This design was run with a modified .lib file in place of the original IHP SG13G2 PDK's. Gate delays, capacitances and power were changed (see the excerpt below), so these are not the results of the original IHP SG13G2. The PDK's .lef, .gds and wire RC files are unchanged.

<file path="config.mk">
export PLATFORM = ihp-sg13g2
export DESIGN_NAME = pipe_stage_buf
export DESIGN_NICKNAME = d
export VERILOG_FILES = /design/src/rtl/pipe_pkg.sv /design/src/rtl/pipe_entry.sv /design/src/rtl/pipe_stage_buf.sv
export SDC_FILE = /design/constraint.sdc
export NUM_CORES = 1
export LEC_CHECK = 0
export BUFFER_PORTS_ARGS = -buffer_cell sg13g2_buf_2
export CAP_MARGIN = 10
export CORE_ASPECT_RATIO = 0.8
export CORE_MARGIN = 22
export CORE_UTILIZATION = 42
export CTS_BUF_LIST = sg13g2_buf_4
export CTS_CLUSTER_SIZE = 8
export DETAILED_ROUTE_END_ITERATION = 7
export HOLD_SLACK_MARGIN = 0.05
export LIB_FILES = /design/modified/sg13g2_stdcell_typ_1p20V_25C.lib
export PLACE_DENSITY = 0.67
export SETUP_SLACK_MARGIN = 0.15
export SYNTH_ARGS = -nofsm -noshare
export SYNTH_HDL_FRONTEND = slang
export SYNTH_HIERARCHICAL = 1
export SYNTH_SLANG_ARGS = --single-unit
</file>
<file path="constraint.sdc">
create_clock -name clk -period 1.73 [get_ports clk]
set_input_delay 0.4325 -clock clk [delete_from_list [all_inputs] [get_ports clk]]
set_output_delay 0.4325 -clock clk [all_outputs]
set_load 0.01 [all_outputs]
</file>
<file path="src/rtl/pipe_pkg.sv">
// Shared definitions for the two-entry pipeline stage buffer.
// Holds the occupancy-state encoding and the default payload width.
package pipe_pkg;

  localparam int WIDTH_DEF = 92;

  typedef enum logic [1:0] {
    ST_EMPTY = 2'd0,
    ST_HALF  = 2'd1,
    ST_FULL  = 2'd2
  } state_e;

endpackage

</file>
<file path="src/rtl/pipe_entry.sv">
// One payload register of the stage buffer.
// A masked clear wins over a load, so a flush discards any concurrent write.
module pipe_entry #(
  parameter int               WIDTH     = pipe_pkg::WIDTH_DEF,
  parameter logic [WIDTH-1:0] CTRL_MASK = {WIDTH{1'b1}}
) (
  input  logic             clk,
  input  logic             rst_n,
  input  logic             load,
  input  logic             clr,
  input  logic [WIDTH-1:0] d,
  output logic [WIDTH-1:0] q
);

  logic [WIDTH-1:0] data_q, data_d;

  always_comb begin
    data_d = data_q;
    if (clr) begin
      data_d = data_q & ~CTRL_MASK;
    end else if (load) begin
      data_d = d;
    end
  end

  always_ff @(posedge clk or negedge rst_n) begin
    if (!rst_n) begin
      data_q <= '0;
    end else begin
      data_q <= data_d;
    end
  end

  assign q = data_q;

endmodule

</file>
<file path="src/rtl/pipe_stage_buf.sv">
// Two-entry skid buffer stage with stall, masked flush and a saturating
// stall-cycle counter. Handshake outputs decode only the registered state.
module pipe_stage_buf
  import pipe_pkg::*;
#(
  parameter int               WIDTH            = WIDTH_DEF,
  parameter logic [WIDTH-1:0] CTRL_MASK        = {WIDTH{1'b1}},
  parameter int               FLUSH_OVER_STALL = 1,
  parameter int               CNT_W            = 8
) (
  input  logic             clk,
  input  logic             reset,
  input  logic             in_valid,
  output logic             in_ready,
  input  logic [WIDTH-1:0] in_data,
  output logic             out_valid,
  input  logic             out_ready,
  output logic [WIDTH-1:0] out_data,
  input  logic             stall,
  input  logic             flush,
  output logic [1:0]       occupancy,
  output logic [CNT_W-1:0] stall_cnt
);

  localparam logic FOS = (FLUSH_OVER_STALL != 0);

  state_e           state_q, state_d;
  logic [CNT_W-1:0] stall_cnt_q, stall_cnt_d;
  logic             push, pop, flush_eff;
  logic             main_ld, skid_ld, main_from_skid;
  logic [WIDTH-1:0] main_q, skid_q, main_in;

  assign in_ready  = (state_q != ST_FULL);
  assign out_valid = (state_q != ST_EMPTY);
  assign occupancy = state_q;
  assign stall_cnt = stall_cnt_q;
  assign out_data  = main_q;

  assign push      = in_valid & in_ready & ~stall;
  assign pop       = out_valid & out_ready & ~stall;
  assign flush_eff = flush & (FOS | ~stall);
  assign main_in   = main_from_skid ? skid_q : in_data;

  // Loads are only raised outside a flush, so dropped input never lands.
  always_comb begin
    state_d        = state_q;
    main_ld        = 1'b0;
    skid_ld        = 1'b0;
    main_from_skid = 1'b0;
    if (flush_eff) begin
      state_d = ST_EMPTY;
    end else begin
      case (state_q)
        ST_EMPTY: begin
          if (push) begin
            state_d = ST_HALF;
            main_ld = 1'b1;
          end
        end
        ST_HALF: begin
          if (push && pop) begin
            main_ld = 1'b1;
          end else if (push) begin
            state_d = ST_FULL;
            skid_ld = 1'b1;
          end else if (pop) begin
            state_d = ST_EMPTY;
          end
        end
        ST_FULL: begin
          if (pop) begin
            state_d        = ST_HALF;
            main_ld        = 1'b1;
            main_from_skid = 1'b1;
          end
        end
        default: state_d = ST_EMPTY;
      endcase
    end
  end

  always_comb begin
    stall_cnt_d = stall_cnt_q;
    if (stall && out_valid && (stall_cnt_q != {CNT_W{1'b1}})) begin
      stall_cnt_d = stall_cnt_q + 1'b1;
    end
  end

  always_ff @(posedge clk or negedge reset) begin
    if (!reset) begin
      state_q     <= ST_EMPTY;
      stall_cnt_q <= '0;
    end else begin
      state_q     <= state_d;
      stall_cnt_q <= stall_cnt_d;
    end
  end

  pipe_entry #(.WIDTH(WIDTH), .CTRL_MASK(CTRL_MASK)) u_main (
    .clk   (clk),
    .rst_n (reset),
    .load  (main_ld),
    .clr   (flush_eff),
    .d     (main_in),
    .q     (main_q)
  );

  pipe_entry #(.WIDTH(WIDTH), .CTRL_MASK(CTRL_MASK)) u_skid (
    .clk   (clk),
    .rst_n (reset),
    .load  (skid_ld),
    .clr   (flush_eff),
    .d     (in_data),
    .q     (skid_q)
  );

endmodule

</file>
<file path="ihp-sg13g2_excerpts/config.mk">
# Some lines of ihp-sg13g2/config.mk
# The design's config.mk overrides what is set with ?=.
export DONT_USE_CELLS += \
sg13g2_lgcp_1 \
sg13g2_sighold \
sg13g2_slgcp_1 \
sg13g2_dfrbp_2
export MIN_ROUTING_LAYER    ?= Metal2
export MAX_ROUTING_LAYER    ?= Metal5
</file>
<file path="ihp-sg13g2_excerpts/tech.lef">
# Some lines of ihp-sg13g2/lef/sg13g2_tech.lef
LAYER Metal2
  TYPE ROUTING ;
  DIRECTION VERTICAL ;
  PITCH 0.48 ;
  WIDTH 0.20 ;
END Metal2
LAYER Metal3
  TYPE ROUTING ;
  DIRECTION HORIZONTAL ;
  PITCH 0.42 ;
  WIDTH 0.20 ;
END Metal3
LAYER Metal4
  TYPE ROUTING ;
  DIRECTION VERTICAL ;
  PITCH 0.48 ;
  WIDTH 0.20 ;
END Metal4
LAYER Metal5
  TYPE ROUTING ;
  DIRECTION HORIZONTAL ;
  PITCH 0.42 ;
  WIDTH 0.20 ;
END Metal5
# Some lines of ihp-sg13g2/lef/sg13g2_stdcell.lef
SITE CoreSite
  CLASS CORE ;
  SIZE 0.48 BY 3.78 ;
END CoreSite
</file>
<file path="ihp-sg13g2_excerpts/setRC.tcl">
# Some lines of ihp-sg13g2/setRC.tcl
# kohm/um and pF/um, for estimates until the routed wires are extracted.
set_layer_rc -layer Metal2 -resistance 2.53519E-03 -capacitance 1.69121E-04
set_layer_rc -layer Metal3 -resistance 1.54329E-03 -capacitance 1.82832E-04
set_layer_rc -layer Metal4 -resistance 6.31424E-04 -capacitance 1.66454E-04
set_layer_rc -layer Metal5 -resistance 6.84051E-04 -capacitance 8.57431E-05
set_wire_rc -signal -resistance 2.07259E-03 -capacitance 1.73072E-04
set_wire_rc -clock -resistance 2.48603E-03 -capacitance 1.44812E-04
</file>
<file path="ihp-sg13g2_excerpts/modified/cells.lib">
/* Modified .lib (not the original IHP SG13G2 values) */
/* Excerpt of the modified library that the flow read. Cells: for some kinds of gate, the type with
   the most instances after synthesis of run 1. Some cells of the worst setup path after layout of
   run 1 are included. Some of that path's arcs have their delay table, with only the index points
   near the path's slews and loads. Further tables are examples, with their first few index points
   only. Everything else is left out. */
/* /design/modified/sg13g2_stdcell_typ_1p20V_25C.lib (modified) */
library (sg13g2_stdcell_typ_1p20V_25C) {
  delay_model : table_lookup;
  capacitive_load_unit (1,pf);
  leakage_power_unit : "1pW";
  time_unit : "1ns";
  voltage_unit : "1V";
  nom_voltage : 1.2;
  power_lut_template (POWER_7x7ds1) {
    variable_1 : input_transition_time;
    variable_2 : total_output_net_capacitance;
  }
  lu_table_template (TIMING_DELAY_7x7ds1) {
    variable_1 : input_net_transition;
    variable_2 : total_output_net_capacitance;
  }
  power_lut_template (passive_POWER_7x1ds1) {
    variable_1 : input_transition_time;
  }
  cell (sg13g2_a21oi_1) {
    area : 9.072;
    cell_leakage_power : 44.646;
    pin (Y) {
      direction : "output";
      function : "!((A1*A2)+B1)";
      internal_power () {
        related_pin : "B1";
        rise_power (POWER_7x7ds1) {
          index_1 ("0.0186, 0.0966");
          index_2 ("0.001, 0.0234");
          values ( \
            "0.00218273, 0.00261823", \
            "0.00212488, 0.00237601" \
          );
        }
      }
    }
    pin (A1) {
      direction : "input";
      capacitance : 0.00397837;
    }
    pin (A2) {
      direction : "input";
      capacitance : 0.00402533;
    }
    pin (B1) {
      direction : "input";
      capacitance : 0.00379934;
    }
  }
  cell (sg13g2_a21oi_2) {
    area : 14.5152;
    pin (Y) {
      direction : "output";
      function : "!((A1*A2)+B1)";
      timing () {
        related_pin : "A1";
        timing_sense : negative_unate;
        timing_type : combinational;
        cell_fall (TIMING_DELAY_7x7ds1) {
          index_1 ("0.0186, 0.0966");
          index_2 ("0.001, 0.0468");
          values ( \
            "0.0469229, 0.173718", \
            "0.0828411, 0.228358" \
          );
        }
      }
    }
    pin (A1) {
      direction : "input";
      capacitance : 0.00767321;
    }
    pin (A2) {
      direction : "input";
      capacitance : 0.00802597;
    }
    pin (B1) {
      direction : "input";
      capacitance : 0.00744495;
    }
  }
  cell (sg13g2_and4_1) {
    area : 14.5152;
    cell_leakage_power : 120.008;
    pin (X) {
      direction : "output";
      function : "(A*B*C*D)";
    }
    pin (A) {
      direction : "input";
      capacitance : 0.0031281;
    }
    pin (B) {
      direction : "input";
      capacitance : 0.00329444;
    }
    pin (C) {
      direction : "input";
      capacitance : 0.00328837;
    }
    pin (D) {
      direction : "input";
      capacitance : 0.00329888;
    }
  }
  cell (sg13g2_and4_2) {
    area : 16.3296;
    pin (X) {
      direction : "output";
      function : "(A*B*C*D)";
      timing () {
        related_pin : "B";
        timing_sense : positive_unate;
        timing_type : combinational;
        cell_rise (TIMING_DELAY_7x7ds1) {
          index_1 ("0.0966, 0.174");
          index_2 ("0.001, 0.0468, 0.078");
          values ( \
            "0.268956, 0.41216, 0.480911", \
            "0.306802, 0.451627, 0.520523" \
          );
        }
      }
    }
    pin (A) {
      direction : "input";
      capacitance : 0.00313324;
    }
    pin (B) {
      direction : "input";
      capacitance : 0.00329021;
    }
    pin (C) {
      direction : "input";
      capacitance : 0.00328731;
    }
    pin (D) {
      direction : "input";
      capacitance : 0.00329617;
    }
  }
  cell (sg13g2_buf_2) {
    area : 9.072;
    pin (X) {
      direction : "output";
      function : "A";
      timing () {
        related_pin : "A";
        timing_sense : positive_unate;
        timing_type : combinational;
        cell_fall (TIMING_DELAY_7x7ds1) {
          index_1 ("0.0186, 0.0966");
          index_2 ("0.001, 0.0468");
          values ( \
            "0.0744782, 0.149533", \
            "0.118741, 0.195382" \
          );
        }
      }
    }
    pin (A) {
      direction : "input";
      capacitance : 0.00340504;
    }
  }
  cell (sg13g2_buf_8) {
    area : 23.5872;
    cell_leakage_power : 374.053;
    pin (X) {
      direction : "output";
      function : "A";
    }
    pin (A) {
      direction : "input";
      capacitance : 0.0111355;
    }
  }
  cell (sg13g2_dfrbpq_1) {
    area : 48.9888;
    cell_leakage_power : 413.518;
    pin (Q) {
      direction : "output";
      function : "IQ";
    }
    pin (CLK) {
      direction : "input";
      capacitance : 0.00310204;
      internal_power () {
        rise_power (passive_POWER_7x1ds1) {
          index_1 ("0.0186, 0.0966");
          values ( \
            "0.0159074, 0.0153511" \
          );
        }
      }
    }
    pin (D) {
      direction : "input";
      capacitance : 0.00158997;
    }
    pin (RESET_B) {
      direction : "input";
      capacitance : 0.00569706;
    }
    ff (IQ,IQN) {
      clear : "RESET_B'";
      clocked_on : "CLK";
      next_state : "D";
    }
  }
  cell (sg13g2_dfrbpq_2) {
    area : 50.8032;
    pin (Q) {
      direction : "output";
      function : "IQ";
      timing () {
        related_pin : "CLK";
        timing_sense : non_unate;
        timing_type : rising_edge;
        cell_fall (TIMING_DELAY_7x7ds1) {
          index_1 ("0.0186, 0.0966");
          index_2 ("0.001, 0.0468, 0.078");
          values ( \
            "0.203491, 0.279586, 0.322358", \
            "0.249335, 0.325342, 0.368161" \
          );
        }
      }
    }
    pin (CLK) {
      direction : "input";
      capacitance : 0.00311255;
    }
    pin (D) {
      direction : "input";
      capacitance : 0.00159407;
    }
    pin (RESET_B) {
      direction : "input";
      capacitance : 0.00574641;
    }
    ff (IQ,IQN) {
      clear : "RESET_B'";
      clocked_on : "CLK";
      next_state : "D";
    }
  }
  cell (sg13g2_inv_1) {
    area : 5.4432;
    cell_leakage_power : 51.0326;
    pin (Y) {
      direction : "output";
      function : "!(A)";
      timing () {
        related_pin : "A";
        timing_sense : negative_unate;
        timing_type : combinational;
        cell_rise (TIMING_DELAY_7x7ds1) {
          index_1 ("0.0186, 0.0966, 0.174");
          index_2 ("0.001, 0.0234");
          values ( \
            "0.0234438, 0.0967825", \
            "0.0454101, 0.145212", \
            "0.0563836, 0.183574" \
          );
        }
      }
    }
    pin (A) {
      direction : "input";
      capacitance : 0.00367034;
    }
  }
  cell (sg13g2_mux2_1) {
    area : 18.144;
    cell_leakage_power : 98.5356;
    pin (X) {
      direction : "output";
      function : "(!S*A0)+(S*A1)";
      timing () {
        related_pin : "A0";
        timing_sense : positive_unate;
        timing_type : combinational;
        cell_rise (TIMING_DELAY_7x7ds1) {
          index_1 ("0.0186, 0.0966, 0.174");
          index_2 ("0.001, 0.0234, 0.039");
          values ( \
            "0.110423, 0.209128, 0.27117", \
            "0.16006, 0.25923, 0.321407", \
            "0.193837, 0.294255, 0.356633" \
          );
        }
      }
      internal_power () {
        related_pin : "S";
        rise_power (POWER_7x7ds1) {
          index_1 ("0.0186, 0.0966");
          index_2 ("0.001, 0.0234");
          values ( \
            "0.0114367, 0.0119163", \
            "0.0113216, 0.0117769" \
          );
        }
      }
    }
    pin (A0) {
      direction : "input";
      capacitance : 0.00311422;
    }
    pin (A1) {
      direction : "input";
      capacitance : 0.00323076;
    }
    pin (S) {
      direction : "input";
      capacitance : 0.00565635;
    }
  }
  cell (sg13g2_nand2_1) {
    area : 7.2576;
    cell_leakage_power : 52.8096;
    pin (Y) {
      direction : "output";
      function : "!(A*B)";
    }
    pin (A) {
      direction : "input";
      capacitance : 0.00349198;
    }
    pin (B) {
      direction : "input";
      capacitance : 0.00360353;
    }
  }
  cell (sg13g2_nand2b_1) {
    area : 9.072;
    pin (Y) {
      direction : "output";
      function : "!(!A_N*B)";
      timing () {
        related_pin : "A_N";
        timing_sense : positive_unate;
        timing_type : combinational;
        cell_rise (TIMING_DELAY_7x7ds1) {
          index_1 ("0.0186, 0.0966, 0.174");
          index_2 ("0.001, 0.0234");
          values ( \
            "0.0562571, 0.126968", \
            "0.0922764, 0.163604", \
            "0.114993, 0.186973" \
          );
        }
      }
    }
    pin (A_N) {
      direction : "input";
      capacitance : 0.00271304;
    }
    pin (B) {
      direction : "input";
      capacitance : 0.0036607;
    }
  }
  cell (sg13g2_nor2b_2) {
    area : 12.7008;
    pin (Y) {
      direction : "output";
      function : "!(A+!B_N)";
      timing () {
        related_pin : "A";
        timing_sense : negative_unate;
        timing_type : combinational;
        cell_rise (TIMING_DELAY_7x7ds1) {
          index_1 ("0.0186, 0.0966");
          index_2 ("0.001, 0.0468");
          values ( \
            "0.0368663, 0.200302", \
            "0.0615664, 0.242692" \
          );
        }
      }
    }
    pin (A) {
      direction : "input";
      capacitance : 0.00697613;
    }
    pin (B_N) {
      direction : "input";
      capacitance : 0.00329698;
    }
  }
  cell (sg13g2_nor3_1) {
    area : 9.072;
    cell_leakage_power : 62.7555;
    pin (Y) {
      direction : "output";
      function : "!(A+B+C)";
    }
    pin (A) {
      direction : "input";
      capacitance : 0.00370351;
    }
    pin (B) {
      direction : "input";
      capacitance : 0.00371738;
    }
    pin (C) {
      direction : "input";
      capacitance : 0.00356547;
    }
  }
  cell (sg13g2_o21ai_1) {
    area : 9.072;
    cell_leakage_power : 51.9224;
    pin (Y) {
      direction : "output";
      function : "!((A1+A2)*B1)";
      timing () {
        related_pin : "A1";
        timing_sense : negative_unate;
        timing_type : combinational;
        cell_rise (TIMING_DELAY_7x7ds1) {
          index_1 ("0.0186, 0.0966, 0.174");
          index_2 ("0.001, 0.0234");
          values ( \
            "0.0614942, 0.205737", \
            "0.0877204, 0.235549", \
            "0.104773, 0.261064" \
          );
        }
      }
    }
    pin (A1) {
      direction : "input";
      capacitance : 0.00364127;
    }
    pin (A2) {
      direction : "input";
      capacitance : 0.00360785;
    }
    pin (B1) {
      direction : "input";
      capacitance : 0.0034664;
    }
  }
  cell (sg13g2_or2_1) {
    area : 9.072;
    cell_leakage_power : 56.2985;
    pin (X) {
      direction : "output";
      function : "(A+B)";
      timing () {
        related_pin : "A";
        timing_sense : positive_unate;
        timing_type : combinational;
        cell_rise (TIMING_DELAY_7x7ds1) {
          index_1 ("0.0186, 0.0966, 0.174");
          index_2 ("0.001, 0.0234");
          values ( \
            "0.0935687, 0.203086", \
            "0.15526, 0.265646", \
            "0.195045, 0.306874" \
          );
        }
      }
    }
    pin (A) {
      direction : "input";
      capacitance : 0.00293781;
    }
    pin (B) {
      direction : "input";
      capacitance : 0.00273357;
    }
  }
  cell (sg13g2_xnor2_1) {
    area : 14.5152;
    cell_leakage_power : 79.8545;
    pin (Y) {
      direction : "output";
      function : "!(A^B)";
      timing () {
        related_pin : "A";
        timing_sense : non_unate;
        timing_type : combinational;
        cell_rise (TIMING_DELAY_7x7ds1) {
          index_1 ("0.0186, 0.0966");
          index_2 ("0.001, 0.0234");
          values ( \
            "0.069627, 0.238611", \
            "0.10488, 0.279786" \
          );
        }
      }
    }
    pin (A) {
      direction : "input";
      capacitance : 0.00601532;
    }
    pin (B) {
      direction : "input";
      capacitance : 0.00544449;
    }
  }
}
</file>
Results with the modified .lib:
=== Word-level counts from Yosys, hierarchy flattened ===
Index checks and enable logic that the tools add are counted.
Widths: inputs -> output; s select.

* Register bits: 194
* Input port bits: 98
* Output and inout port bits: 104
* Word-level logic and storage cells: 48

* Add/sub/neg operators: 1
* Equal/unequal tests: 8
* Muxes and demuxes: 22
* Bitwise logic cells: 5
* Reductions and logical operators: 8

{| class="wikitable"
|+ Operators with widths
! operator !! count
|-
| $mux 92 || 5
|-
| $mux 2 || 6
|-
| $mux 1 || 9
|-
| $ne 3x3->1 const B || 3
|-
| $add 8x1->8 const B || 1
|-
| $ne 8x8->1 const B || 1
|-
| $pmux 2 s3 || 1
|-
| $reduce_bool 2->1 || 3
|-
| $and 1x1->1 || 4
|-
| $ne 4x4->1 const B || 1
|-
| $reduce_and 4->1 || 1
|-
| $logic_and 1x1->1 || 3
|-
| $pmux 1 s3 || 1
|-
| $eq 2x1->1 const B || 1
|-
| $eq 2x2->1 const B || 1
|-
| $logic_not 2->1 || 1
|-
| $ne 2x2->1 const B || 1
|-
| $not 1->1 || 1
|}

=== Longest topological paths before layout ===
Gate-level depths: netlist of run 1.

* Depth in word-level cells: 9
* Mapped depth: 8
* Mapped depth without buffers: 5

=== Cells and area by module ===
Netlist of run 1, hierarchy kept.

{| class="wikitable"
|+ Modules (own cells, without submodules)
! module !! instances !! cells an instance !! area an instance (µm²) !! sequential area each (µm²)
|-
| pipe_entry || 2 || 398 || 7315.7 || 4507.0
|-
| pipe_stage_buf || 1 || 168 || 3129.8 || 489.9
|}

=== Least setup slack after synthesis of run 1 ===
Ideal clock, no wire load.

* Path type: input -> register
* Start: in in_valid
* End: reg u_main.data_q[19] (netlist: u_main/q[19])
* Setup time: 0.168 ns
* Arrival time: 1.516 ns
* Data required time: 1.562 ns
* Path slack: 0.046 ns
* Cell stages on the path: 7
* Buffers on the path: 2
* Cell sequence: nor2b_1 a22oi_1 nor2b_1 buf_8 buf_4 nand2b_1 a21oi_1

* Longest elaborated chain between the ends: 7
* Elaborated cells on any way between the ends: 8
* Classes of those cells: mux (4); bitwise (2); reduce/logical (2)

{| class="wikitable"
|+ RTL lines
! element !! line !! source
|-
| from (decl) || pipe_stage_buf.sv:13 || <nowiki>input logic in_valid,</nowiki>
|-
| $and 1x1->1 * (2 in series) || pipe_stage_buf.sv:39 || <nowiki>assign push = in_valid & in_ready & ~stall;</nowiki>
|-
| $logic_and 1x1->1 || pipe_stage_buf.sv:61 || <nowiki>if (push && pop) begin</nowiki>
|-
| $mux 1 || pipe_stage_buf.sv:61 ||
|-
| $pmux 1 s3 * || pipe_stage_buf.sv:53 || <nowiki>case (state_q)</nowiki>
|-
| $mux 1 * || pipe_stage_buf.sv:50 || <nowiki>if (flush_eff) begin</nowiki>
|-
| named net main_ld || pipe_stage_buf.sv:30 || <nowiki>logic main_ld, skid_ld, main_from_skid;</nowiki>
|-
| $reduce_bool 2->1 (no source line) * || n/a ||
|-
| to (signal assigned) || pipe_entry.sv:30 || <nowiki>data_q <= data_d;</nowiki>
|-
| to (decl) || pipe_entry.sv:15 || <nowiki>logic [WIDTH-1:0] data_q, data_d;</nowiki>
|}

The timed path passes the listed nets; every way through them passes the cells marked *.
A chain may end at the register's enable or synchronous reset.

=== Final worst setup path of run 1 ===
* Start: reg state_q[1] (netlist: occupancy[1])
* End: reg u_skid.data_q[11] (netlist: u_skid/q[11])

* Longest elaborated chain between the ends: 8
* Elaborated cells on any way between the ends: 13
* Classes of those cells: eq/ne (2); mux (4); bitwise (4); reduce/logical (3)

{| class="wikitable"
|+ RTL lines
! element !! line !! source
|-
| from (decl) || pipe_stage_buf.sv:27 || <nowiki>state_e state_q, state_d;</nowiki>
|-
| from (signal assigned) || pipe_stage_buf.sv:94 || <nowiki>state_q <= state_d;</nowiki>
|-
| $ne 2x2->1 or $reduce_bool 2->1 (tied branches) || pipe_stage_buf.sv:33, pipe_stage_buf.sv:34 ||
|-
| $and 1x1->1, on equally long branches (2 in series) || pipe_stage_buf.sv:39, pipe_stage_buf.sv:40 ||
|-
| $mux 1 or $logic_and 1x1->1 (tied branches) || pipe_stage_buf.sv:63, pipe_stage_buf.sv:61 ||
|-
| $mux 1 || pipe_stage_buf.sv:61 ||
|-
| $mux 1 * || pipe_stage_buf.sv:53 ||
|-
| $mux 1 * || pipe_stage_buf.sv:50 ||
|-
| named net skid_ld || pipe_stage_buf.sv:30 ||
|-
| $reduce_bool 2->1 (no source line) * || n/a ||
|-
| to (signal assigned) || pipe_entry.sv:30 ||
|-
| to (decl) || pipe_entry.sv:15 ||
|}

Marked as above.

=== The excerpt's cells in the synthesized netlist of run 1 ===
{| class="wikitable"
|+ Cells by type
! cell type !! count !! area of all instances (µm²)
|-
| dfrbpq_1 || 194 || 9503.8
|-
| nand2_1 || 192 || 1393.5
|-
| a21oi_1 || 186 || 1687.4
|-
| nand2b_1 || 186 || 1687.4
|-
| mux2_1 || 99 || 1796.3
|-
| buf_8 || 24 || 566.1
|-
| inv_1 || 9 || 49.0
|-
| buf_2 || 8 || 72.6
|-
| o21ai_1 || 6 || 54.4
|-
| nor3_1 || 4 || 36.3
|-
| and4_1 || 1 || 14.5
|-
| xnor2_1 || 1 || 14.5
|-
| nor2b_2 || 1 || 12.7
|-
| or2_1 || 1 || 9.1
|-
| types not in the excerpt (10) || 52 || 863.6
|-
| total || 964 || 17761.1
|}

=== Cell delays on the worst setup path of the routed design of run 1 ===
With extracted wires. A load is pins plus wire; the timer also models wire resistance, so a delay can differ from the table's value at that load.

* Path type: register -> register
* Clock arrival at the launching flip-flop: 0.5304 ns

{| class="wikitable"
|+ Arcs
! cell type !! arc !! edge in and out !! input wire delay (ns) !! slew at the input (ns) !! fanout !! output load (pF) !! arc delay (ns)
|-
| dfrbpq_2 || CLK -> Q || rise -> fall || 0.0000 || 0.0613 || 5 || 0.0260 || 0.2700
|-
| buf_2 || A -> X || fall -> fall || 0.0003 || 0.0638 || 2 || 0.0117 || 0.1178
|-
| nor2b_2 || A -> Y || fall -> rise || 0.0001 || 0.0383 || 3 || 0.0169 || 0.1013
|-
| and4_2 || B -> X || rise -> rise || 0.0001 || 0.1038 || 2 || 0.0379 || 0.3876
|-
| buf_16 || A -> X || rise -> rise || 0.0004 || 0.1617 || 8 || 0.2019 || 0.1826
|-
| buf_16 || A -> X || rise -> rise || 0.0115 || 0.0856 || 8 || 0.0788 || 0.1264
|-
| buf_16 || A -> X || rise -> rise || 0.0009 || 0.0426 || 6 || 0.0460 || 0.0931
|-
| nand2b_1 || A_N -> Y || rise -> rise || 0.0005 || 0.0316 || 1 || 0.0160 || 0.1095
|-
| a21oi_2 || A1 -> Y || rise -> fall || 0.0004 || 0.0875 || 1 || 0.0073 || 0.0983
|}

* Arrival time: 2.0312 ns
* Data required time: 2.0962 ns
* Path slack: 0.0650 ns

Results with the modified .lib:
==> results of run 1 <==
[power groups by stage]
stage	sequential (uW)	clock, uW	combinational (uW)
2_1_floorplan	9180	0	382
3_3_place_gp	9170	0	870
3_5_place_dp	9170	0	879
4_1_cts	9010	2620	936
5_1_grt	9010	2820	1080
6_report	9020	2590	1010
[area by class of cell]
| class | count | area, um^2 |
|---|---|---|
| Clock buffer | 49 | 711 |
| Inverter | 9 | 49.0 |
| Timing Repair Buffer | 420 | 6050 |
| Fill cell | 2152 | 17800 |
| Sequential cell | 194 | 9510 |
| Clock inverter | 2 | 10.9 |
| Multi-Input combinational cell | 690 | 7530 |
[kinds of logic after synthesis]
family | synth area share [%]
XOR/XNOR | 0.0817
AND/OR/NAND/NOR | 18.3
buffers and inverters | 8.05
AO/OA/AOI/OAI | 9.94
flip-flops | 53.5
multiplexers | 10.1
[repair_timing]
item | CTS | global route
setup buffers | 20 | 6
pin swaps | 55 | 58
hold endpoints to repair | 0 | 0
hold buffers | 0 | 0
gates resized for setup | 121 | 156
setup endpoints to repair | 153 | 186
[cell usage after synthesis (all sizes together)]
cell type	number
dfrbpq	194
nand2	192
a21oi	186
nand2b	186
mux2	99
buf	71
inv	9
o21ai	6
nor2	4
nor3	4
nand4	3
nor2b	3
a21o	1
a22oi	1
and2	1
and4	1
nand3	1
or2	1
xnor2	1
[state kept, by name, indices dropped and copies added, names as in the netlist]
name       flops
u_skid/q      92
u_main/q      92
stall_cnt      8
occupancy      2
[stage by stage]
| stage | total power [uW] | setup TNS [ns] | std cells | util, % |
|---|---|---|---|---|
| after global routing | 12900 | -0.197 | 1364 | 57.3 |
| after detailed placement | 10000 | -8.75 | 1287 | 49.6 |
| final | 12600 | 0 | 1364 | 57.3 |
| after global placement | 10000 | -9.95 | 1287 | 49.6 |
| after CTS | 12600 | 0 | 1358 | 54.5 |
| after floorplan | 9560 | 0 | 964 | - |
[worst register-to-register path: cells and delay by family, from the launching register on]
kind	cells	stage delay, ns
compound gates	1	0.10
buf+inv	4	0.53
flops	1	0.27
simple gates	3	0.60
[layout by cell type, fill, tap and decap left out, types with 4 or more instances in the layout]
cell,instances
buf_4,57
buf_1,94
nand2b_1,184
a21oi_2,67
nand2_2,88
buf_16,48
nand2_1,104
a21oi_1,119
inv_1,11
nor3_1,4
nor2_1,4
dfrbpq_1,192
buf_2,227
mux2_1,99
buf_8,43
o21ai_1,6
[routing by layer]
metal	global-route usage [%]	vias to the layer above	share of wire [%]
Metal1	-	4165	-
Metal2	20.4	3740	56
Metal3	12.3	79	42
Metal4	0	0	1.3
Metal5	0	-	0
[path summary, 6_finish.rpt]
path	to	slack, ns
max	u_skid/q[11]	0.07
min	u_skid/q[63]	0.12
max reg2reg	u_skid/q[11]	0.07
min reg2reg	u_skid/q[47]	0.39
max in group asynchronous	u_main/q[45]	0.90
min in group asynchronous	u_main/q[78]	0.32
==> flow_summary_export.csv, run 1 <==
group,metric,value,unit
drt,wl_per_cell,28.6,um
global_route,grt_use_total,7.93,%
power_and_ir_drop,p_seq_share,71.5,%
placement,pre_cts_slack,-0.135,ns
critical_path,crit_fanout,8,
critical_path,crit_path_start_kind,"flip-flop",
power_and_ir_drop,p_int,10900,uW
placement,gp_congestion,0.534,
global_route,gr-total-overflow,0,
sta,slew_headroom,86.7,%
sta,max_freq,601,MHz
sta,drv_fanout,1,
drt,route.metal4.wl,502,um
drt,drc,0,
floorplan,die_area,62400,um^2
yosys,synth_top_area_share,53.5,%
finish,num-nets-final,1462,
critical_path,crit_family,"simple AND/OR/NAND/NOR gates",
yosys,synthTopCellsByArea,"dfrbpq_1 (54%), mux2_1 (10%), a21oi_1 (9.5%)",
sta,hold_viol_final,0,
drt,num_vias,7984,
drt,viasPerCell,5.85,
floorplan,ioPinCount,202,
run,timing.max_cap.violations,0,
power_and_ir_drop,leakagePower,0.778,uW
sta,worst_clock_skew,0.0139,ns
global_route,antenna_found_initial,0,
power_and_ir_drop,p_switching,1730,uW
clock_tree,cts_root_buffer,"buf_4",
placement,hpwlAfterDp,28900,um
floorplan,rows,48,
drt,drt-total-wl,39000,um
yosys,synth_area,17800,um^2
drt,firstDrtPassIters,4,
sta,worst_slack,0.0650,ns
yosys,synth_fp_nets,1062,
outcome,violations,"max-fanout violations",
sta,whs,0.124,ns
global_route,first_global_vias,8475,
placement,port_buffers,201,
yosys,ys_seq_elements,194,
drt,metal2_length,22000,um
power_and_ir_drop,p_per_area,529,nW/um^2
critical_path,cp_data_required_time,2.10,ns
hold_path,hold_start,"in_data[63]",
floorplan,die_x,274,um
power_and_ir_drop,p_comb_share,8.0,%
power_and_ir_drop,worst_ir_drop_vdd,0.00807,V
yosys,synth_top_area_cell,"dfrbpq_1",
floorplan,die_h,228,um
critical_path,cp.depth,8,
yosys,ys_seq_area_share,53.5,%
critical_path,critPathLaunch,"occupancy[1]",
sta,worstMarginPinSlew,0.333,ns
finish,drive_gt1_share,39.4,%
critical_path,cp_common_cell,"buf_16",
clock_tree,clockBufferDepth,3,
global_route,grt_pass1_wl,58600,um
finish,final_area,23900,um^2
sta,fin_crit_sh,96.2,%
clock_tree,clkSlewWorstSetupHoldPaths,0.06,ns
yosys,synth_cells,964,
power_and_ir_drop,clkPwrFrac,20.5,%
critical_path,r2r_cells,8,
clock_tree,clock-sinks,194,
floorplan,tap_cells,0,
clock_tree,cts-htree-levels,5,
hold_path,holdCritPathClass,"in2reg",
finish,antenna-diode-count,0,
clock_tree,clkLatencyLatePin,0.53,ns
critical_path,reg2reg_from,"occupancy[1]",
clock_tree,numCtsBuffers,49,
finish,area_delta_synth_final,34.3,%
drt,drtIter0Drc,340,
floorplan,initial_core_util,42.7,%
sta,period_needed,1.66,ns
yosys,synth_warnings,5,
outcome,outcome,"finished, violations left",
sta,finalSetupViolCount,0,
critical_path,cpPeakStageDelay,0.39,ns
critical_path,arrival,2.03,ns
sta,rsz0062_at_grt,"true",
global_route,grt_max_degree,17,
power_and_ir_drop,switching_share,13.8,%
clock_tree,cts_tree,"done",
floorplan,coreArea,41600,um^2
yosys,syn_avg_cell_area,18.4,um^2
sta,finalMaxSlewViolations,0,
critical_path,path_cells,"buf_2, nor2b_2, and4_2, buf_16, buf_16, buf_16, nand2b_1, a21oi_2",
critical_path,critPathSlowestCell,"and4_2",
critical_path,path_class,"reg2reg",
critical_path,crit_path_end_kind,"flip-flop",
placement,dpl_cell_area,20600,um^2
critical_path,crit_buf_inv,4,
drt,wl_metal3,16500,um
drt,ant_nets,0,
hold_path,holdPathStages,3,
yosys,synth.distinct_cells,24,
Power figures use the tool's default switching activity.
==> inputs of run 2 (changes only) <==
- CTS_BUF_LIST: sg13g2_buf_4 -> sg13g2_buf_8 sg13g2_buf_16
Results with the modified .lib:
==> run 2 against run 1 <==
Against the previous run:
- the run still ends with max-fanout violations unresolved
- final cell count up 2.1%
- sequential cell count unchanged
- global-route usage about the same
- clock power up 110%
- critical path depth increased by 1
- power is 22% higher
- register-to-register slack worse by 0.02 ns
- count of clock-buffer cells in the layout unchanged
- final area is 2.9% higher
- non-clock buffer count is 28 higher
- maximum frequency down 0.93%
- first-iteration DRC count grew 0.59%
==> flow_summary_export.csv, run 2 (synthesis gave the netlist of run 1 again) <==
group,metric,value,unit
drt,num_vias,8054,
drt,wl_metal3,16300,um
clock_tree,clkSlewWorstSetupHoldPaths,0.04,ns
finish,final_area,24600,um^2
drt,ant_nets,0,
hold_path,holdCritPathClass,"in2reg",
finish,area_delta_synth_final,38.3,%
clock_tree,cts_tree,"done",
critical_path,path_class,"reg2reg",
power_and_ir_drop,leakagePower,0.766,uW
drt,drt-total-wl,38900,um
sta,fin_crit_sh,97.1,%
clock_tree,clkLatencyLatePin,0.54,ns
power_and_ir_drop,switching_share,13.8,%
critical_path,crit_fanout,8,
clock_tree,clock-sinks,194,
floorplan,tap_cells,0,
finish,num-nets-final,1490,
critical_path,arrival,2.05,ns
global_route,antenna_found_initial,0,
drt,drtIter0Drc,342,
power_and_ir_drop,p_int,13300,uW
global_route,first_global_vias,8392,
critical_path,critPathLaunch,"occupancy[1]",
floorplan,initial_core_util,42.7,%
critical_path,timing.rr.end,"u_main/q[69]",
critical_path,r2r_setup_slack,0.05,ns
clock_tree,clockBufferDepth,3,
finish,antenna-diode-count,0,
finish,drive_gt1_share,35.3,%
critical_path,reg2reg_from,"occupancy[1]",
floorplan,die_h,228,um
run,timing.max_cap.violations,0,
sta,slew_headroom,86.8,%
global_route,grt_pass1_wl,58300,um
drt,route.metal4.wl,719,um
drt,firstDrtPassIters,4,
power_and_ir_drop,p_comb_share,6.8,%
critical_path,crit_path_start_kind,"flip-flop",
critical_path,cp_data_required_time,2.10,ns
power_and_ir_drop,p_total,15400,uW
sta,rsz0062_at_grt,"true",
clock_tree,cts-htree-levels,5,
global_route,grt_max_degree,17,
global_route,grt_use_total,7.88,%
finish,layout_common_cells,"buf_2 (226), dfrbpq_1 (192), nand2b_1 (184)",
sta,finalSetupViolCount,0,
sta,finalMaxSlewViolations,0,
sta,hold_viol_final,0,
power_and_ir_drop,p_seq_share,58.8,%
critical_path,r2r_cells,9,
sta,worst_clock_skew,0.0329,ns
finish,fillers,2095,
placement,gp_congestion,0.534,
floorplan,coreArea,41600,um^2
drt,wl_per_cell,28.0,um
floorplan,die_x,274,um
outcome,outcome,"finished, violations left",
placement,hpwlAfterDp,28900,um
critical_path,crit_path_end_kind,"flip-flop",
clock_tree,numCtsBuffers,49,
critical_path,critPathCapture,"u_main/q[69]",
sta,period_needed,1.68,ns
outcome,violations,"max-fanout violations",
power_and_ir_drop,p_switching,2120,uW
placement,dpl_cell_area,20600,um^2
clock_tree,cts_root_buffer,"buf_8",
power_and_ir_drop,p_per_area,628,nW/um^2
finish,final_common_cell,"buf_2",
drt,metal2_length,21900,um
sta,max_freq,595,MHz
drt,viasPerCell,5.79,
global_route,gr-total-overflow,0,
power_and_ir_drop,clkPwrFrac,34.4,%
placement,port_buffers,201,
sta,worstMarginPinSlew,0.331,ns
floorplan,ioPinCount,202,
power_and_ir_drop,worst_ir_drop_vdd,0.00646,V
sta,drv_fanout,1,
floorplan,rows,48,
drt,drc,0,
floorplan,die_area,62400,um^2
## run 2: changes by cell type in the layout (fill, tap and decap cells not counted), sizes merged
cell	delta
dlygate4sd3	+30
buf	-2
## run 2: timing repair
action / CTS / global route
endpoints found under the setup margin: 127 / 135
resized for setup: 53 / 158
hold buffers: 0 / 30
pin swaps: 14 / 56
setup buffers: 13 / 11
hold endpoints to repair: 0 / 30
## run 2: power by group through the flow
stage	clock (uW)	sequential (uW)	combinational [uW]
4_1_cts	5370	9070	900
6_report	5310	9070	1040
2_1_floorplan	0	9180	382
5_1_grt	5590	9080	1120
3_3_place_gp	0	9170	870
3_5_place_dp	0	9170	879
## run 2: layout make-up
class	count	area, um^2	share of cell area [%]
Timing Repair Buffer	448	6130	25.0
Multi-Input combinational cell	690	7350	29.9
Clock buffer	49	1500	6.13
Clock inverter	2	10.9	0.0443
Sequential cell	194	9510	38.7
Inverter	9	49.0	0.199
## run 2: layer usage
layer / track usage (%) / vias up / part of all wire (%)
Metal5: 0 / - / 0.049
Metal4: 0 / 5 / 1.8
Metal1: - / 4216 / -
Metal3: 12.3 / 112 / 42
Metal2: 20.2 / 3721 / 56
## run 2: through the flow
stage	instances	setup WS (ns)	TNS [ns]	hold WS (ns)	utilization, %
after floorplan	964	0.183	0	0.354	-
after global placement	1287	-0.127	-9.95	0.370	49.6
after detailed placement	1287	-0.135	-8.75	0.374	49.6
after CTS	1351	0.109	0	0.0710	54.6
after global routing	1392	0.0295	0	0.0507	59.0
final	1392	0.0494	0	0.128	59.0
## run 2: worst min-delay path by stage
stage               depth (start not counted)         start           end
floorplan                                   2  u_skid/q[89]  u_skid/q[89]
global placement                            2  u_skid/q[25]  u_skid/q[25]
detailed placement                          2  u_skid/q[34]  u_skid/q[34]
CTS                                         3   in_data[35]  u_skid/q[35]
global route                                3   in_data[50]  u_skid/q[50]
finish                                      3   in_data[59]  u_skid/q[59]
## run 2: critical path: stages (launching register included)
cell and delay [ns]:
dfrbpq_2 0.26, nor2b_2 0.18, nand3_1 0.18, buf_8 0.20
buf_16 0.12, buf_4 0.12, buf_8 0.11, mux2_1 0.19
nand2_1 0.06, a21oi_1 0.10
==> inputs of run 3 (changes only) <==
- CORE_MARGIN: 22 -> 20
- GPL_TIMING_DRIVEN: default -> 0
Results with the modified .lib:
==> run 3 against run 2 <==
Against the previous run:
- routed wire length up 7.3%
- critical path type unchanged
- critical endpoint is now occupancy[1]
- register-to-register slack worse by 0.11 ns
- sequential cell count unchanged
- sequential power about the same
- maximum frequency down 6.2%
- final area down 3.8%
- clock skew down 0.024 ns
- the flow finishes with violations (max-fanout violations, negative setup slack)
- clock power up 0.8%
- sequential share of layout area up 1.5 points
- setup slack worse by 0.11 ns
- largest cell class unchanged
==> flow_summary_export.csv, run 3 (synthesis gave the netlist of run 1 again) <==
group,metric,value,unit
global_route,grt_max_degree,17,
critical_path,crit_path_end_kind,"flip-flop",
sta,hold_viol_final,0,
sta,rsz0062_at_grt,"true",
placement,post-place-cells,1268,
finish,area_delta_synth_final,33.1,%
finish,fillers,2153,
drt,ant_nets,0,
drt,drc,0,
floorplan,ioPinCount,202,
critical_path,cp_common_cell,"buf_1",
critical_path,crit_family,"buffers and inverters",
critical_path,critPathSlowestCell,"dfrbpq_2",
sta,slew_headroom,85.2,%
sta,fin_crit_sh,104,%
floorplan,die_x,270,um
sta,finalMaxSlewViolations,0,
placement,gp_congestion,0.519,
floorplan,rows,47,
clock_tree,clkLatencyLatePin,0.53,ns
sta,finalSetupViolCount,15,
floorplan,die_area,60400,um^2
outcome,outcome,"finished, violations left",
global_route,grt_use_total,8.97,%
placement,pre_cts_slack,-1.37,ns
drt,drtIter0Drc,372,
critical_path,r2r_setup_slack,-0.06,ns
sta,worst_clock_skew,0.00865,ns
clock_tree,clock-sinks,194,
clock_tree,cts_root_buffer,"buf_8",
global_route,antenna_found_initial,0,
critical_path,path_cells,"buf_1, nor2b_2, buf_1, buf_1, buf_1, buf_1, buf_1, buf_2, buf_1, buf_1, buf_1, buf_1, nand4_1, a21oi_1",
finish,layout_common_cells,"buf_2 (222), dfrbpq_1 (192), nand2b_1 (186)",
drt,viasPerCell,5.95,
clock_tree,cts-htree-levels,5,
placement,port_buffers,201,
finish,stdcell_count,1351,
drt,metal2_length,22600,um
sta,period_needed,1.79,ns
power_and_ir_drop,leakagePower,0.748,uW
drt,drt-total-wl,41800,um
power_and_ir_drop,worst_ir_drop_vdd,0.0126,V
global_route,gr-total-overflow,0,
floorplan,initial_core_util,43.6,%
floorplan,coreArea,40800,um^2
finish,regArea,9510,um^2
outcome,violations,"max-fanout violations, negative setup slack",
floorplan,tap_cells,0,
drt,wl_metal3,18400,um
power_and_ir_drop,p_per_area,652,nW/um^2
drt,route.metal4.wl,788,um
critical_path,crit_path_start_kind,"flip-flop",
sta,max_freq,558,MHz
drt,num_vias,8044,
critical_path,path_class,"reg2reg",
critical_path,crit_buf_inv,11,
finish,drive_gt1_share,30.6,%
drt,firstDrtPassIters,4,
run,timing.max_cap.violations,0,
clock_tree,numCtsBuffers,49,
placement,hpwlAfterDp,31200,um
finish,num-nets-final,1449,
clock_tree,cts-hold-fix-buffers,0,
sta,worstMarginPinSlew,0.371,ns
hold_path,holdCritPathClass,"in2reg",
finish,antenna-diode-count,0,
global_route,first_global_vias,8651,
critical_path,crit_fanout,4,
drt,wl_per_cell,30.9,um
critical_path,arrival,2.15,ns
critical_path,cpPeakStageDelay,0.25,ns
clock_tree,cts_tree,"done",
sta,tns,-0.289,ns
global_route,grt_pass1_wl,62600,um
sta,worst_slack,-0.0619,ns
sta,drv_fanout,1,
finish,multi_input_area,6990,um^2
clock_tree,clockBufferDepth,3,
sta,whs,0.132,ns
clock_tree,clkSlewWorstSetupHoldPaths,0.04,ns
critical_path,cp_data_required_time,2.09,ns
finish,final_common_cell,"buf_2",
floorplan,die_h,224,um
-- run 3: where the power goes --
group	total, uW	switching [uW]	internal (uW)
sequential	9060	76.4	8990
combinational	1000	454	550
clock	5350	1630	3720
total	15400	2160	13300
-- run 3: tightest hold or removal path, delay by kind of cell --
kind	cells	cell delay [ns]
AO/OA/AOI/OAI	1	0.07
buffers and inverters	1	0.08
AND/OR/NAND/NOR	1	0.04
-- run 3: layout make-up --
| cell class | count | share of cell area, % |
|---|---|---|
| Clock buffer | 49 | 6.36 |
| Sequential cell | 194 | 40.2 |
| Buffer | 71 | 6.69 |
| Clock inverter | 2 | 0.0461 |
| Inverter | 9 | 0.215 |
| Timing Repair Buffer | 336 | 16.9 |
| Multi-Input combinational cell | 690 | 29.6 |
-- run 3: repair_timing --
item	4_1_cts	5_1_grt
pin swaps	38	14
gates cloned	0	0
gates resized for setup	166	53
endpoints found under the setup margin	183	169
setup buffers	29	3
-- run 3: worst paths after layout --
kind / from / endpoint / depth (start not counted)
max: occupancy[1] / occupancy[1] / 14
min: in_data[11] / u_skid/q[11] / 3
max reg2reg: occupancy[1] / occupancy[1] / 14
min reg2reg: u_main/q[23] / u_main/q[23] / 2
max in group asynchronous: reset / u_skid/q[17] / 5
min in group asynchronous: reset / u_skid/q[90] / 2
-- run 3: per-layer routing --
layer	track usage (%)	part of all wire, %
Metal3	14.5	44
Metal5	0	0.019
Metal4	0.127	1.9
Metal2	22.0	54
-- run 3: stage by stage --
step | util, % | area (um^2) | total power, uW
floorplan | - | 17800 | 9560
global placement | 48.1 | 19600 | 10000
detailed placement | 49.9 | 20300 | 10000
CTS | 57.2 | 23300 | 15500
global route | 58.0 | 23600 | 15700
finish | 58.0 | 23600 | 15400
